===== config.mk =====
export PLATFORM = ihp-sg13g2
export DESIGN_NAME = hack_ram_arbiter
export DESIGN_NICKNAME = d
export VERILOG_FILES = /design/src/rtl/hack_ram_arbiter.sv
export SDC_FILE = /design/constraint.sdc
export NUM_CORES = 1
export LEC_CHECK = 0
export CAP_MARGIN = 20
export CORE_ASPECT_RATIO = 0.9
export CORE_MARGIN = 20
export CORE_UTILIZATION = 40
export CTS_CLUSTER_SIZE = 7
export DETAILED_ROUTE_END_ITERATION = 6
export DONT_BUFFER_PORTS = 1
export HOLD_SLACK_MARGIN = 0.02
export PLACE_DENSITY = 0.53
export SLEW_MARGIN = 20
export SYNTH_ARGS = -nofsm -noshare
export SYNTH_HDL_FRONTEND = slang
export SYNTH_SLANG_ARGS = --single-unit

===== constraint.sdc =====
create_clock -name clk -period 2.6 [get_ports clk]
set_input_delay 0 -clock clk [delete_from_list [all_inputs] [get_ports clk]]
set_output_delay 0 -clock clk [all_outputs]
set_load 0.05 [all_outputs]

===== src/rtl/hack_ram_arbiter.sv =====
`default_nettype none
// ============================================================================
//  Module   : hack_ram_arbiter
//  Purpose  : Shares the single-port Hack data RAM between the CPU data port
//             (port 0) and a second master (port 1). Each access runs
//             IDLE -> ACCESS -> DONE with a one-cycle ack pulse in DONE.
//  Ports    : clk, rst (sync, active-low)
//             req0/1, we0/1, addr0/1, wdata0/1  - requester inputs
//             ack0/1, rdata0/1                  - requester responses
//             gnt                               - one-hot current owner
//             ram_addr, ram_din, ram_we         - registered RAM controls
//             ram_dout                          - RAM read data (comb.)
//  Config   : HACK_ARB_RR_EN defined   -> round-robin on contention
//             HACK_ARB_RR_EN undefined -> fixed priority, port 0 wins
//  Revision : 1.0 - initial release
// ============================================================================
module hack_ram_arbiter #(
  parameter int M  = 16,
  parameter int AW = 15
) (
  input  logic          clk,
  input  logic          rst,
  input  logic          req0,
  input  logic          req1,
  input  logic          we0,
  input  logic          we1,
  input  logic [AW-1:0] addr0,
  input  logic [AW-1:0] addr1,
  input  logic [M-1:0]  wdata0,
  input  logic [M-1:0]  wdata1,
  output logic          ack0,
  output logic          ack1,
  output logic [M-1:0]  rdata0,
  output logic [M-1:0]  rdata1,
  output logic [1:0]    gnt,
  output logic [AW-1:0] ram_addr,
  output logic [M-1:0]  ram_din,
  output logic          ram_we,
  input  logic [M-1:0]  ram_dout
);

  typedef enum logic [1:0] {
    IDLE   = 2'd0,
    ACCESS = 2'd1,
    DONE   = 2'd2
  } state_t;

  state_t        state, state_nxt;
  logic          last, last_nxt;
  logic [1:0]    gnt_nxt;
  logic [AW-1:0] addr_nxt;
  logic [M-1:0]  din_nxt;
  logic          we_nxt;
  logic          ack0_nxt, ack1_nxt;
  logic [M-1:0]  rdata0_nxt, rdata1_nxt;
  logic          pick1;

  // Winner selection: a lone requester always wins; on contention the
  // configured policy decides.
`ifdef HACK_ARB_RR_EN
  assign pick1 = req1 & (~req0 | ~last);
`else
  assign pick1 = req1 & ~req0;
`endif

  always_comb begin
    state_nxt  = state;
    last_nxt   = last;
    gnt_nxt    = gnt;
    addr_nxt   = ram_addr;
    din_nxt    = ram_din;
    we_nxt     = 1'b0;
    ack0_nxt   = 1'b0;
    ack1_nxt   = 1'b0;
    rdata0_nxt = rdata0;
    rdata1_nxt = rdata1;
    case (state)
      IDLE: begin
        if (req0 | req1) begin
          state_nxt = ACCESS;
          last_nxt  = pick1;
          gnt_nxt   = pick1 ? 2'b10 : 2'b01;
          addr_nxt  = pick1 ? addr1 : addr0;
          din_nxt   = pick1 ? wdata1 : wdata0;
          we_nxt    = pick1 ? we1 : we0;
        end
      end
      ACCESS: begin
        // RAM sees the registered controls this cycle; read data is
        // captured on the closing edge, writes leave rdata untouched.
        state_nxt = DONE;
        ack0_nxt  = gnt[0];
        ack1_nxt  = gnt[1];
        if (!ram_we) begin
          if (gnt[0]) rdata0_nxt = ram_dout;
          if (gnt[1]) rdata1_nxt = ram_dout;
        end
      end
      DONE: begin
        // Requests are ignored here so a held req becomes a fresh
        // transaction only in the following IDLE cycle.
        state_nxt = IDLE;
        gnt_nxt   = 2'b00;
      end
      default: begin
        state_nxt = IDLE;
        gnt_nxt   = 2'b00;
      end
    endcase
  end

  always_ff @(posedge clk) begin
    if (!rst) begin
      state    <= IDLE;
      last     <= 1'b1;
      gnt      <= 2'b00;
      ram_addr <= '0;
      ram_din  <= '0;
      ram_we   <= 1'b0;
      ack0     <= 1'b0;
      ack1     <= 1'b0;
      rdata0   <= '0;
      rdata1   <= '0;
    end else begin
      state    <= state_nxt;
      last     <= last_nxt;
      gnt      <= gnt_nxt;
      ram_addr <= addr_nxt;
      ram_din  <= din_nxt;
      ram_we   <= we_nxt;
      ack0     <= ack0_nxt;
      ack1     <= ack1_nxt;
      rdata0   <= rdata0_nxt;
      rdata1   <= rdata1_nxt;
    end
  end

endmodule
`default_nettype wire


==> impl_summary.md, run 1 <==
Status
The flow ran to the end, but the final reports show violations. The final reports fail on max-fanout violations.

Floorplan
The total I/O pin count is 152. The floorplan step defined a die boundary enclosing 25900 um2. The total number of placement rows is 29.

From bottom edge to top edge, the die measures 154.7 um. The core region area is 13940 um2. The initial cell density of the core is 41.93%.

The width of the die is 167.4 um. The inserted tap cell count is 0.

Clock tree
After clock tree synthesis, the clock-pin slew on the worst setup and hold paths is 0.03 ns. The tree built by TritonCTS fans out to 70 sinks. The latest clock arrival within the worst-skew pair is 0.33 ns. The CTS tree is built. The total clock buffers created by CTS is 17. The number of buffers between clock root and the deepest sink is 2. The number of H-tree branching levels is 4. The post-CTS setup buffer count is 0.

The root buffer cell is sg13g2_buf_4.

Setup path
The kind of start point of the critical path is a flop. The type of destination of the critical path is a flop. The beginning of the worst register-to-register path is gnt[1]$_SDFFE_PN0P_. In this run the worst path has a maximum fanout of 8. The critical path crosses 8 cells after its start point. In this design, the stage delay of the slowest critical-path cell is 0.40 ns. The number of buffers and inverters on the critical path is 5. The register-to-register setup slack is 0.45 ns. The slowest stage of the critical path is the sg13g2_dlygate4sd3_1 cell. The worst register-to-register path ends at rdata1[3]$_SDFFE_PN0P_. Walking the worst path, the cells encountered are inv_1 -> nor3_2 -> buf_1 -> buf_1 -> nand3_1 -> dlygate4sd3_1 -> o21ai_1 -> dlygate4sd3_1. At the worst endpoint, the required time is 2.81 ns. The number of cells on the worst reg-to-reg path is 8. The type of the worst setup path is flop to flop. The cell family contributing the most delay on the critical path is buffers and inverters. The data arrival time of the critical path is 2.37 ns.

Yosys
The combined area of all synthesized cells is 5846 um2. The most frequently used cell type in the post-synthesis netlist is sg13g2_dfrbpq_1. Ranked by total cell area, the synthesized netlist is headed by sg13g2_dfrbpq_1 59%, sg13g2_o21ai_1 9.8%, sg13g2_a21oi_1 9.3%. After technology mapping, the gate count stands at 344. For this run, the leading register cell type out of synthesis is sg13g2_dfrbpq_1.

Sorting the synthesized cells by how often they occur yields 70 x sg13g2_dfrbpq_1, 63 x sg13g2_nand2_1, 63 x sg13g2_o21ai_1. Synthesis instantiated 20 different standard cells from the library. For this run, the number of Yosys warnings is 1.

The fraction of synthesized cell area taken by the top area cell type is 58.66%. The synthesized design contains 70 register bits. The synthesized area per cell is 16.99 um2. The post-synthesis sequential area ratio is 58.66%. The dominant cell type by area after synthesis is sg13g2_dfrbpq_1.

Cells and area
The diode insertion count for antenna repair is 0. The post-route netlist has 3.610% of its cells at a drive strength greater than 1. The utilization of the core after routing is 60.85%. The area added between synthesis and finish is 45.13%. The final layout contains 630 nets.

STA
The final hold violation count is 0. The number of max-slew violations in the final report came to 0. The worst-case headroom to the max-slew limit is 85.89%. The hold slack is 0.1504 ns. Setup repair after global routing left no endpoint under its margin. The final setup skew is 0.004601 ns. The worst path uses 82.87% of the clock period. Setup violations remaining at the end of the flow were counted as 0. The routed design could run at a clock period as short as 2.155 ns.

After routing, the total negative slack on setup checks comes to 0 ns. The number of max-fanout violations in the final report is 1. The upper clock frequency limit is 0.4641 GHz.

The slew of the pin with the lowest slew margin is 0.3538 ns.

Drt
The routed length per placed instance is 26.81 um. The iteration-0 DRC count of the detailed router is 126. The routed wire length on Metal4 is 322 um.

For this run, design rule violations remaining after detail routing come to 0. The detailed router put a total of 8375 um of wire on Metal2. The first detailed-routing pass ran for 4 iterations. In the detailed route, the total length drawn on Metal3 is 6153 um.

After detailed routing, the number of vias per cell comes to 5.430. Across all layers, the routed design uses 3008 vias. Wires add up to 14850 um. Once detail routing completed, the nets flagged for antenna violations numbered 0.

Pwr
The static leakage power is 400.8 nW. The clock network fraction of total power is 28.4%. Combinational logic is responsible for 9.6% of the overall power. Per report_power, the sequential group accounts for 62.0% of the total.

The net load switching power is 0.0005505 W. Internal power comes to 0.002161 W. The power density of the placed cells is 319.7 nW/um2.

The switching share of power is 20.30%. The worst ir drop on vdd is 3.354 mV.

Run
The number of violations of the max-capacitance limit is 0.

Global route
The number of global-route vias before repair was 3054. Entering global routing, the biggest net connects 84 pins. Global routing used 7.647% of the available tracks. The first-pass GRT wire length is 21870 um. The total congestion overflow after global routing is 0. The initial antenna violation count came to 0.

Place
The placed wire-length estimate is 10110 um. The weighted congestion reported at the end of routability-driven placement is 0.5584. The count of buffers added on input and output ports is 0.

Hold path
The worst hold path passes through 3 cells. The worst min-delay path class is primary input to flop. The worst hold path endpoint is rdata1[15]$_SDFFE_PN0P_. The critical hold path startpoint is rst.
## per-layer routing
metal   track usage [%]  up-vias  part of all wire, %
Metal5                0        -                    0
Metal4                0        0                  2.2
Metal3            11.38       57                   41
Metal2            20.37     1364                   56
Metal1                -     1587                    -
## per-stage QoR
step	cell area (um2)	worst slack [ns]	cells	total power, W
after CTS	8350	0.4187	538	0.002728
after floorplan	6347	1.607	413	0.001790
final	8484	0.4454	554	0.002712
after global placement	6238	1.215	409	0.001817
after detailed placement	6238	1.211	409	0.001817
after global routing	8484	0.3078	554	0.002806
## tightest hold or removal path, stage by stage
cell                  delay (ns)
sg13g2_nand2_1              0.03
sg13g2_o21ai_1              0.05
sg13g2_dlygate4sd3_1        0.37
## flip-flops by register name, summed over array words and instances, names as in the netlist
signal,cells
rdata1,16
gnt,2
ram_we,1
ack1,1
rdata0,16
ram_addr,15
ram_din,16
ack0,1
state,2
## cells by family (layout without fill, tap and decap cells)
family	Yosys count	count (layout)	share of synthesized area (%)
buffers and inverters	33	174	5.369
other	1	70	0.1241
multiplexers	2	2	0.6207
AND/OR/NAND/NOR	113	113	15.70
AO/OA/AOI/OAI	125	125	19.52
flip-flops	70	70	58.66
## worst max-delay path by stage
stage / start / to / slack, ns
2_1_floorplan: gnt[1]$_SDFFE_PN0P_ / rdata1[2]$_SDFFE_PN0P_ / 1.61
3_3_place_gp: gnt[1]$_SDFFE_PN0P_ / rdata1[2]$_SDFFE_PN0P_ / 1.21
3_5_place_dp: gnt[1]$_SDFFE_PN0P_ / rdata1[1]$_SDFFE_PN0P_ / 1.21
4_1_cts: rst / gnt[1]$_SDFFE_PN0P_ / 0.42
5_1_grt: gnt[1]$_SDFFE_PN0P_ / rdata1[3]$_SDFFE_PN0P_ / 0.31
6_report: gnt[1]$_SDFFE_PN0P_ / rdata1[3]$_SDFFE_PN0P_ / 0.45
## final cells by class
class                   instances  area (um2)
clock buffers                  17       391.9
clock inverters                10       54.43
fillers                       721        5460
inverters                       3       16.33
multi-input cells             240        2096
flip-flops and latches         70        3429
tie cells                      70       508.0
repair buffers                144        1989
## what timing repair did
| action | CTS | global route |
|---|---|---|
| endpoints found under the hold margin | 70 | 1 |
| resized for setup | 0 | 0 |
| hold buffers | 102 | 2 |
| setup endpoints to repair | 0 | 0 |
## power groups by stage
stage	sequential, W	clock (W)	combinational [W]
2_1_floorplan	0.00168	0	0.000110
3_3_place_gp	0.00170	0	0.000117
5_1_grt	0.00169	0.000832	0.000286
4_1_cts	0.00168	0.000795	0.000249
6_report	0.00168	0.000769	0.000260
3_5_place_dp	0.00170	0	0.000118
## layout by cell type (no fill, tap or decap), types with 13 or more instances in the layout
cell	n
sg13g2_nand2_1	63
sg13g2_buf_8	16
sg13g2_tiehi	70
sg13g2_dlygate4sd3_1	104
sg13g2_o21ai_1	63
sg13g2_inv_1	13
sg13g2_dfrbpq_1	70
sg13g2_a21oi_1	60
sg13g2_nand3_1	32
sg13g2_buf_1	40
Note: power is estimated with default switching activity, not from simulation.
==> run 2, diff against run 1 <==
==> constraint.sdc (replaced) <==
create_clock -name clk -period 2.25 [get_ports clk]
set_input_delay 0 -clock clk [delete_from_list [all_inputs] [get_ports clk]]
set_output_delay 0 -clock clk [all_outputs]
set_load 0.05 [all_outputs]
==> impl_summary.md, run 2 (synthesized netlist as in run 1, its figures left out) <==
Pwr
The static leakage power is 401.1 nW (about the same). The internal portion of total power is 0.002497 W (+16%). The sequential share of power is 61.7% (-0.3 points). The switching share of power is 20.76% (+0.47 points). The clock network fraction of total power is 28.8% (+0.4 points).

The logic gate share of total power is 9.4% (-0.2 points). The net load switching power is 0.0006543 W (+19%). The overall power is 0.003152 W (+16%). The power density of the placed cells is 371.2 nW/um2 (+16%). The worst ir drop on vdd is 6.639 mV (+98%).

STA
The portion of the clock cycle consumed by the worst path in the final layout is 91.93% (+9.1 points). The number of failing setup endpoints in the final timing report is 0 (unchanged). Setup repair after global routing left no endpoint under its margin. The time the worst path needs with I/O delays and setup is 2.069 ns (-0.08605 ns). The upper clock frequency limit is 0.4834 GHz (+4.2%). The final hold violation count was 0 (unchanged). The slew of the pin with the lowest slew margin was 0.2873 ns (-0.06643 ns). The final setup skew is 0.003869 ns (-0.0007317 ns). The worst setup margin came to 0.1815 ns (-0.2640 ns). The worst-case headroom to the max-slew limit came to 88.54% (+2.6 points). The number of max-slew violations in the final report is 0 (unchanged). The number of max-fanout violations in the final report is 1 (unchanged). The summed negative setup slack over all endpoints came to 0 ns (unchanged).

Floorplan
The die outline area was 25900 um2 (unchanged). The floorplan die height is 154.7 um (unchanged). The core region area came to 13940 um2 (unchanged). The inserted tap cell count came to 0 (unchanged).

The total I/O pin count is 152 (unchanged). The initial cell density of the core came to 41.93% (unchanged). The total number of placement rows is 29 (unchanged). The width of the die was 167.4 um (unchanged).

Setup path
The data arrival time of the critical path is 2.29 ns (-0.08 ns). The worst setup path is launched from a flop. The data required time at the worst endpoint is 2.47 ns (-0.34 ns). The type of destination of the critical path is a flop. The top fanout value on the critical path is 7 (-1). The type of the worst setup path is flop to flop.

Clock tree
The post-CTS setup buffer count is 0 (unchanged). The latest clock arrival within the worst-skew pair is 0.34 ns (about the same). The CTS clock-pin slew for the worst setup and hold paths is 0.03 ns (about the same). The total number of clock tree sinks was 70 (unchanged). The number of H-tree branching levels was 4 (unchanged).

The total clock buffers created by CTS was 17 (unchanged). The cell sitting at the root of the clock tree is a sg13g2_buf_4. The CTS tree is built. The number of buffers between clock root and the deepest sink is 2 (unchanged).

Cells and area
The most frequent standard cell in the layout excluding fill and tap cells is sg13g2_dlygate4sd3_1. The top cell types in the final layout, fill and taps aside, are 104 x sg13g2_dlygate4sd3_1, 70 x sg13g2_tiehi, 68 x sg13g2_dfrbpq_1, 63 x sg13g2_nand2_1, 63 x sg13g2_o21ai_1. The area of all placed cells without fillers was 8490 um2 (about the same).

The share of cells above drive strength 1 is 4.152% (+0.54 points). The largest registers in the layout are ram_din: 16 flops, rdata0: 16 flops, rdata1: 16 flops. The number of nets in the final layout is 630 (unchanged). The area added between synthesis and finish is 45.22% (about the same).

The diode insertion count for antenna repair came to 0 (unchanged). The final cell count without fillers is 554 (unchanged).

Drt
The number of iterations in the first detailed-routing pass is 4 (unchanged). The total wire length was 15580 um (+4.9%). The iteration-0 DRC count of the detailed router is 158 (+25%). The count of unresolved DRC violations after routing is 0 (unchanged). The routed length per placed instance is 28.12 um (+4.9%). The residual antenna-violating net count after detailed routing was 0 (unchanged). The number of vias per cell is 5.437 (+0.13%). The total via count after detailed routing was 3012 (+0.13%).

Place
The post-placement setup slack is 0.8428 ns (-0.3683 ns). The post-placement cell count is 410 (+0.24%). The placed wire-length estimate is 10310 um (+2.0%).

The weighted congestion reported at the end of routability-driven placement is 0.5485 (-1.8%). The placed instance area is 6247 um2 (+0.15%). The number of buffers inserted by port buffering is 0 (unchanged).

Global route
The number of global-route vias before repair was 3039 (-0.49%). The global routing usage summed across all routing layers is 7.911% (+0.26 points). The initial antenna violation count is 0 (unchanged). The maximum number of pins on one net before global-route repair is 74 (-12%). The total congestion overflow after global routing is 0 (unchanged). The first-pass GRT wire length is 22480 um (+2.8%).

Run
The number of violations of the max-capacitance limit is 0 (unchanged).

Hold path
In this run the worst hold path is classified as primary input to flop.

Status
The flow ran to the end, but the final reports show violations. The final reports fail on max-fanout violations.
[run 2: changes by cell type in the layout (fill, tap and decap cells not counted)]
cell / before / now
sg13g2_dfrbpq_1: 70 / 68
sg13g2_buf_1: 40 / 39
sg13g2_dfrbpq_2: 0 / 2
sg13g2_buf_2: 0 / 1
[run 2: path summary, 6_finish.rpt]
kind | depth (start not counted) | slack, ns | to | start
worst max-delay path | 9 | 0.18 | rdata1[2]$_SDFFE_PN0P_ | gnt[1]$_SDFFE_PN0P_
worst min-delay path | 3 | 0.13 | ram_din[5]$_SDFFE_PN0P_ | rst
worst max register to register | 9 | 0.18 | rdata1[2]$_SDFFE_PN0P_ | gnt[1]$_SDFFE_PN0P_
worst min register to register | 2 | 0.38 | state[1]$_SDFFE_PN0P_ | state[0]$_SDFFE_PN0P_
[run 2: layout make-up]
cell class / count / area (um2)
Clock buffer: 17 / 391.9
Sequential cell: 70 / 3433
Tie cell: 70 / 508.0
Multi-Input combinational cell: 240 / 2096
Fill cell: 726 / 5454
Inverter: 3 / 16.33
Clock inverter: 10 / 54.43
Timing Repair Buffer: 144 / 1990
[run 2: per-stage QoR]
| step | hold WS, ns | utilization [%] |
|---|---|---|
| floorplan | 0.08785 | - |
| global placement | 0.09474 | 44.80 |
| detailed placement | 0.1039 | 44.80 |
| CTS | -0.1197 | 59.95 |
| global route | 0.1294 | 60.88 |
| finish | 0.1309 | 60.88 |
[run 2: repair_timing]
| action | CTS | global route |
|---|---|---|
| endpoints found under the setup margin | 0 | 4 |
| gates resized for setup | 0 | 2 |
| hold buffers | 102 | 2 |
| hold endpoints to repair | 70 | 1 |
[run 2: per-layer routing]
metal	up-vias	wire length, um	share of wire (%)	GRT usage (%)
Metal5	-	0	0	0
Metal4	0	266	1.7	0
Metal3	60	6468	42	11.68
Metal2	1366	8841	57	21.19
Metal1	1586	-	-	-
[run 2: power groups by stage]
stage / logic, W / registers (W) / clock network (W)
floorplan: 0.000127 / 0.00194 / 0
CTS: 0.000285 / 0.00195 / 0.000934
detailed placement: 0.000138 / 0.00196 / 0
finish: 0.000298 / 0.00195 / 0.000908
global placement: 0.000136 / 0.00196 / 0
global route: 0.000327 / 0.00195 / 0.000975
[run 2: critical path, cell delays in order (launching register included)]
cell	delay, ns
sg13g2_dfrbpq_2	0.26
sg13g2_inv_1	0.10
sg13g2_nor3_2	0.20
sg13g2_buf_2	0.18
sg13g2_buf_1	0.13
sg13g2_buf_1	0.16
sg13g2_nand3_1	0.10
sg13g2_dlygate4sd3_1	0.39
sg13g2_o21ai_1	0.04
sg13g2_dlygate4sd3_1	0.38
==> run 3, diff against run 2 <==
--- a/config.mk
+++ b/config.mk
@@ -13,7 +13,7 @@
 export DETAILED_ROUTE_END_ITERATION = 6
 export DONT_BUFFER_PORTS = 1
 export HOLD_SLACK_MARGIN = 0.02
-export PLACE_DENSITY = 0.53
+export PLACE_DENSITY_LB_ADDON = 0.05
 export SLEW_MARGIN = 20
 export SYNTH_ARGS = -nofsm -noshare
 export SYNTH_HDL_FRONTEND = slang
==> impl_summary.md, run 3 (synthesized netlist as in run 1, its figures left out) <==
STA
The time the worst path needs with I/O delays and setup is 2.062 ns (-0.006587 ns). The portion of the clock cycle consumed by the worst path in the final layout was 91.64% (-0.29 points). The final hold violation count was 0 (unchanged).

The slew of the pin with the lowest slew margin is 0.3177 ns (+0.03038 ns). The number of max-fanout violations in the final report is 1 (unchanged). The worst-case headroom to the max-slew limit was 87.33% (-1.2 points). The number of max-slew violations in the final report is 0 (unchanged). The upper clock frequency limit is 0.4850 GHz (+0.32%).

The summed negative setup slack over all endpoints is 0 ns (unchanged). Setup repair after global routing left no endpoint under its margin. The number of failing setup endpoints in the final timing report is 0 (unchanged).

The final setup skew is 0.004325 ns (+0.0004554 ns).

Drt
The detailed-routed wire length on Metal3 is 6429 um (-0.60%). The total wire length is 15270 um (-2.0%). The iteration-0 DRC count of the detailed router is 125 (-21%). The residual antenna-violating net count after detailed routing is 0 (unchanged). The count of unresolved DRC violations after routing is 0 (unchanged). The routed length per placed instance came to 27.67 um (-1.6%). The number of iterations in the first detailed-routing pass came to 4 (unchanged). The routed wire length on Metal4 came to 225 um (-15%). The wire length on Metal2 was 8617 um (-2.5%). The number of vias per cell was 5.424 (-0.24%). The total via count after detailed routing is 2994 (-0.60%).

Floorplan
The total number of placement rows is 29 (unchanged). The width of the die is 167.4 um (unchanged). The floorplan die height is 154.7 um (unchanged).

The die outline area came to 25900 um2 (unchanged). The total I/O pin count was 152 (unchanged). The core region area is 13940 um2 (unchanged). The initial cell density of the core is 41.93% (unchanged). The inserted tap cell count was 0 (unchanged).

Clock tree
The latest clock arrival within the worst-skew pair is 0.34 ns (about the same). The number of H-tree branching levels is 4 (unchanged). The count of cells resized by post-cts repair is 0 (unchanged). The number of buffers between clock root and the deepest sink was 2 (unchanged). TritonCTS built the clock tree. The CTS clock-pin slew for the worst setup and hold paths is 0.03 ns (about the same). The total clock buffers created by CTS is 17 (unchanged). The total number of clock tree sinks is 70 (unchanged). In this run the clock root is driven by a sg13g2_buf_4.

Run
The number of violations of the max-capacitance limit is 0 (unchanged).

Global route
The number of global-route vias before repair came to 3091 (+1.7%). The total congestion overflow after global routing is 0 (unchanged). The Metal3 track demand over resource in global routing came to 11.96% (+0.28 points). The global routing usage summed across all routing layers is 7.915% (about the same). The global routing stage identified its most utilized layer as Metal2.

The initial antenna violation count was 0 (unchanged). The first-pass GRT wire length came to 22640 um (+0.74%). The maximum number of pins on one net before global-route repair was 82 (+11%).

The Metal2 track demand over resource in global routing was 20.83% (-0.36 points). The Metal4 layer usage reported by global route is 0% (unchanged).

Pwr
The switching share of power is 20.57% (-0.20 points). The worst ir drop on vdd is 7.166 mV (+7.9%). The power density of the placed cells came to 372.4 nW/um2 (+0.33%). The logic gate share of total power was 9.5% (about the same).

The sequential share of power came to 61.9% (+0.2 points). The internal portion of total power came to 0.002495 W (about the same). The clock network fraction of total power was 28.6% (-0.2 points). The net load switching power is 0.0006459 W (-1.3%). The static leakage power came to 405.4 nW (+1.1%).

Cells and area
The number of nets in the final layout is 628 (-0.32%). Leaving out fill and tap cells, the most frequent cell in the layout is sg13g2_dlygate4sd3_1. The utilization of the core after routing is 60.48% (-0.40 points).

The area added between synthesis and finish is 44.26%. The diode insertion count for antenna repair is 0 (unchanged). The sequential cell area in the final layout is 3429 um2 (-0.11%). The number of fillers in the final layout came to 726 (unchanged). In the layout the commonest cells are 100 x sg13g2_dlygate4sd3_1, 70 x sg13g2_dfrbpq_1, 70 x sg13g2_tiehi, 63 x sg13g2_nand2_1, 63 x sg13g2_o21ai_1. The largest registers in the layout are ram_din: 16 flops, rdata0: 16 flops, rdata1: 16 flops. The share of cells above drive strength 1 came to 3.623% (-0.53 points).

The area of the multi-input gates is 2096 um2 (unchanged).

Setup path
Walking the worst path, the cells encountered are inv_1 -> nor3_2 -> buf_1 -> buf_1 -> nand3_1 -> dlygate4sd3_1 -> o21ai_1 -> dlygate4sd3_1. The worst setup path is captured at a flop. The critical path's largest stage delay was 0.40 ns (about the same). The top fanout value on the critical path is 8 (+1).

The worst setup path is launched from a flop. For this design, the slowest cell found on the critical path is sg13g2_dlygate4sd3_1. The data required time at the worst endpoint came to 2.47 ns (about the same).

The data arrival time of the critical path is 2.28 ns (about the same). The critical path is of the flop to flop type.

Status
The flow ran to the end, but the final reports show violations. The checks that failed: max-fanout violations.

Place
The number of buffers inserted by port buffering is 0 (unchanged). The placed wire-length estimate came to 10160 um (-1.4%). The weighted congestion reported at the end of routability-driven placement is 0.5601 (+2.1%).

Hold path
The worst min-delay path class is primary input to flop.
run 3: final timing paths:
kind	startpoint	end	slack [ns]	cells after the start
hold reg to reg	state[0]$_SDFFE_PN0P_	ack1$_SDFF_PN0_	0.37	2
setup / recovery	gnt[1]$_SDFFE_PN0P_	rdata1[1]$_SDFFE_PN0P_	0.19	8
hold / removal	rst	rdata0[12]$_SDFFE_PN0P_	0.15	3
setup reg to reg	gnt[1]$_SDFFE_PN0P_	rdata1[1]$_SDFFE_PN0P_	0.19	8
run 3: power by group through the flow:
stage / combinational [W] / sequential (W) / clock [W]
floorplan: 0.000127 / 0.00194 / 0
global placement: 0.000136 / 0.00196 / 0
detailed placement: 0.000137 / 0.00196 / 0
CTS: 0.000288 / 0.00195 / 0.000921
global route: 0.000328 / 0.00195 / 0.000970
finish: 0.000298 / 0.00194 / 0.000899
run 3: final cells by class:
cell class | instances | share of cell area [%]
Sequential cell | 70 | 40.66
Clock buffer | 17 | 4.647
Inverter | 3 | 0.1936
Tie cell | 70 | 6.024
Timing Repair Buffer | 142 | 22.98
Clock inverter | 10 | 0.6454
Multi-Input combinational cell | 240 | 24.85
run 3: layer usage:
layer | part of all wire (%) | up-vias
Metal1 | - | 1590
Metal2 | 56 | 1352
Metal3 | 42 | 50
Metal4 | 1.5 | 2
Metal5 | 0 | -
run 3: per-stage QoR:
step	std cells	area, um2	total power, W	setup WS [ns]	hold WS [ns]
finish	552	8433	0.003141	0.1881	0.1519
global route	552	8433	0.003248	0.04917	0.1254
CTS	536	8317	0.003155	0.02019	0.1413
detailed placement	409	6238	0.002100	0.8497	0.09644
global placement	409	6238	0.002100	0.8745	0.09687
floorplan	413	6347	0.002068	1.257	0.08785
run 3: timing repair:
action,in CTS,in global routing
setup buffers,0,3
hold endpoints to repair,70,0
setup endpoints to repair,0,2
hold buffers,100,0
run 3: critical path, delay by kind of cell (launching register included):
family | cells | cell delay (ns)
flops | 1 | 0.32
simple gates | 2 | 0.27
compound gates | 1 | 0.05
buf+inv | 5 | 1.30
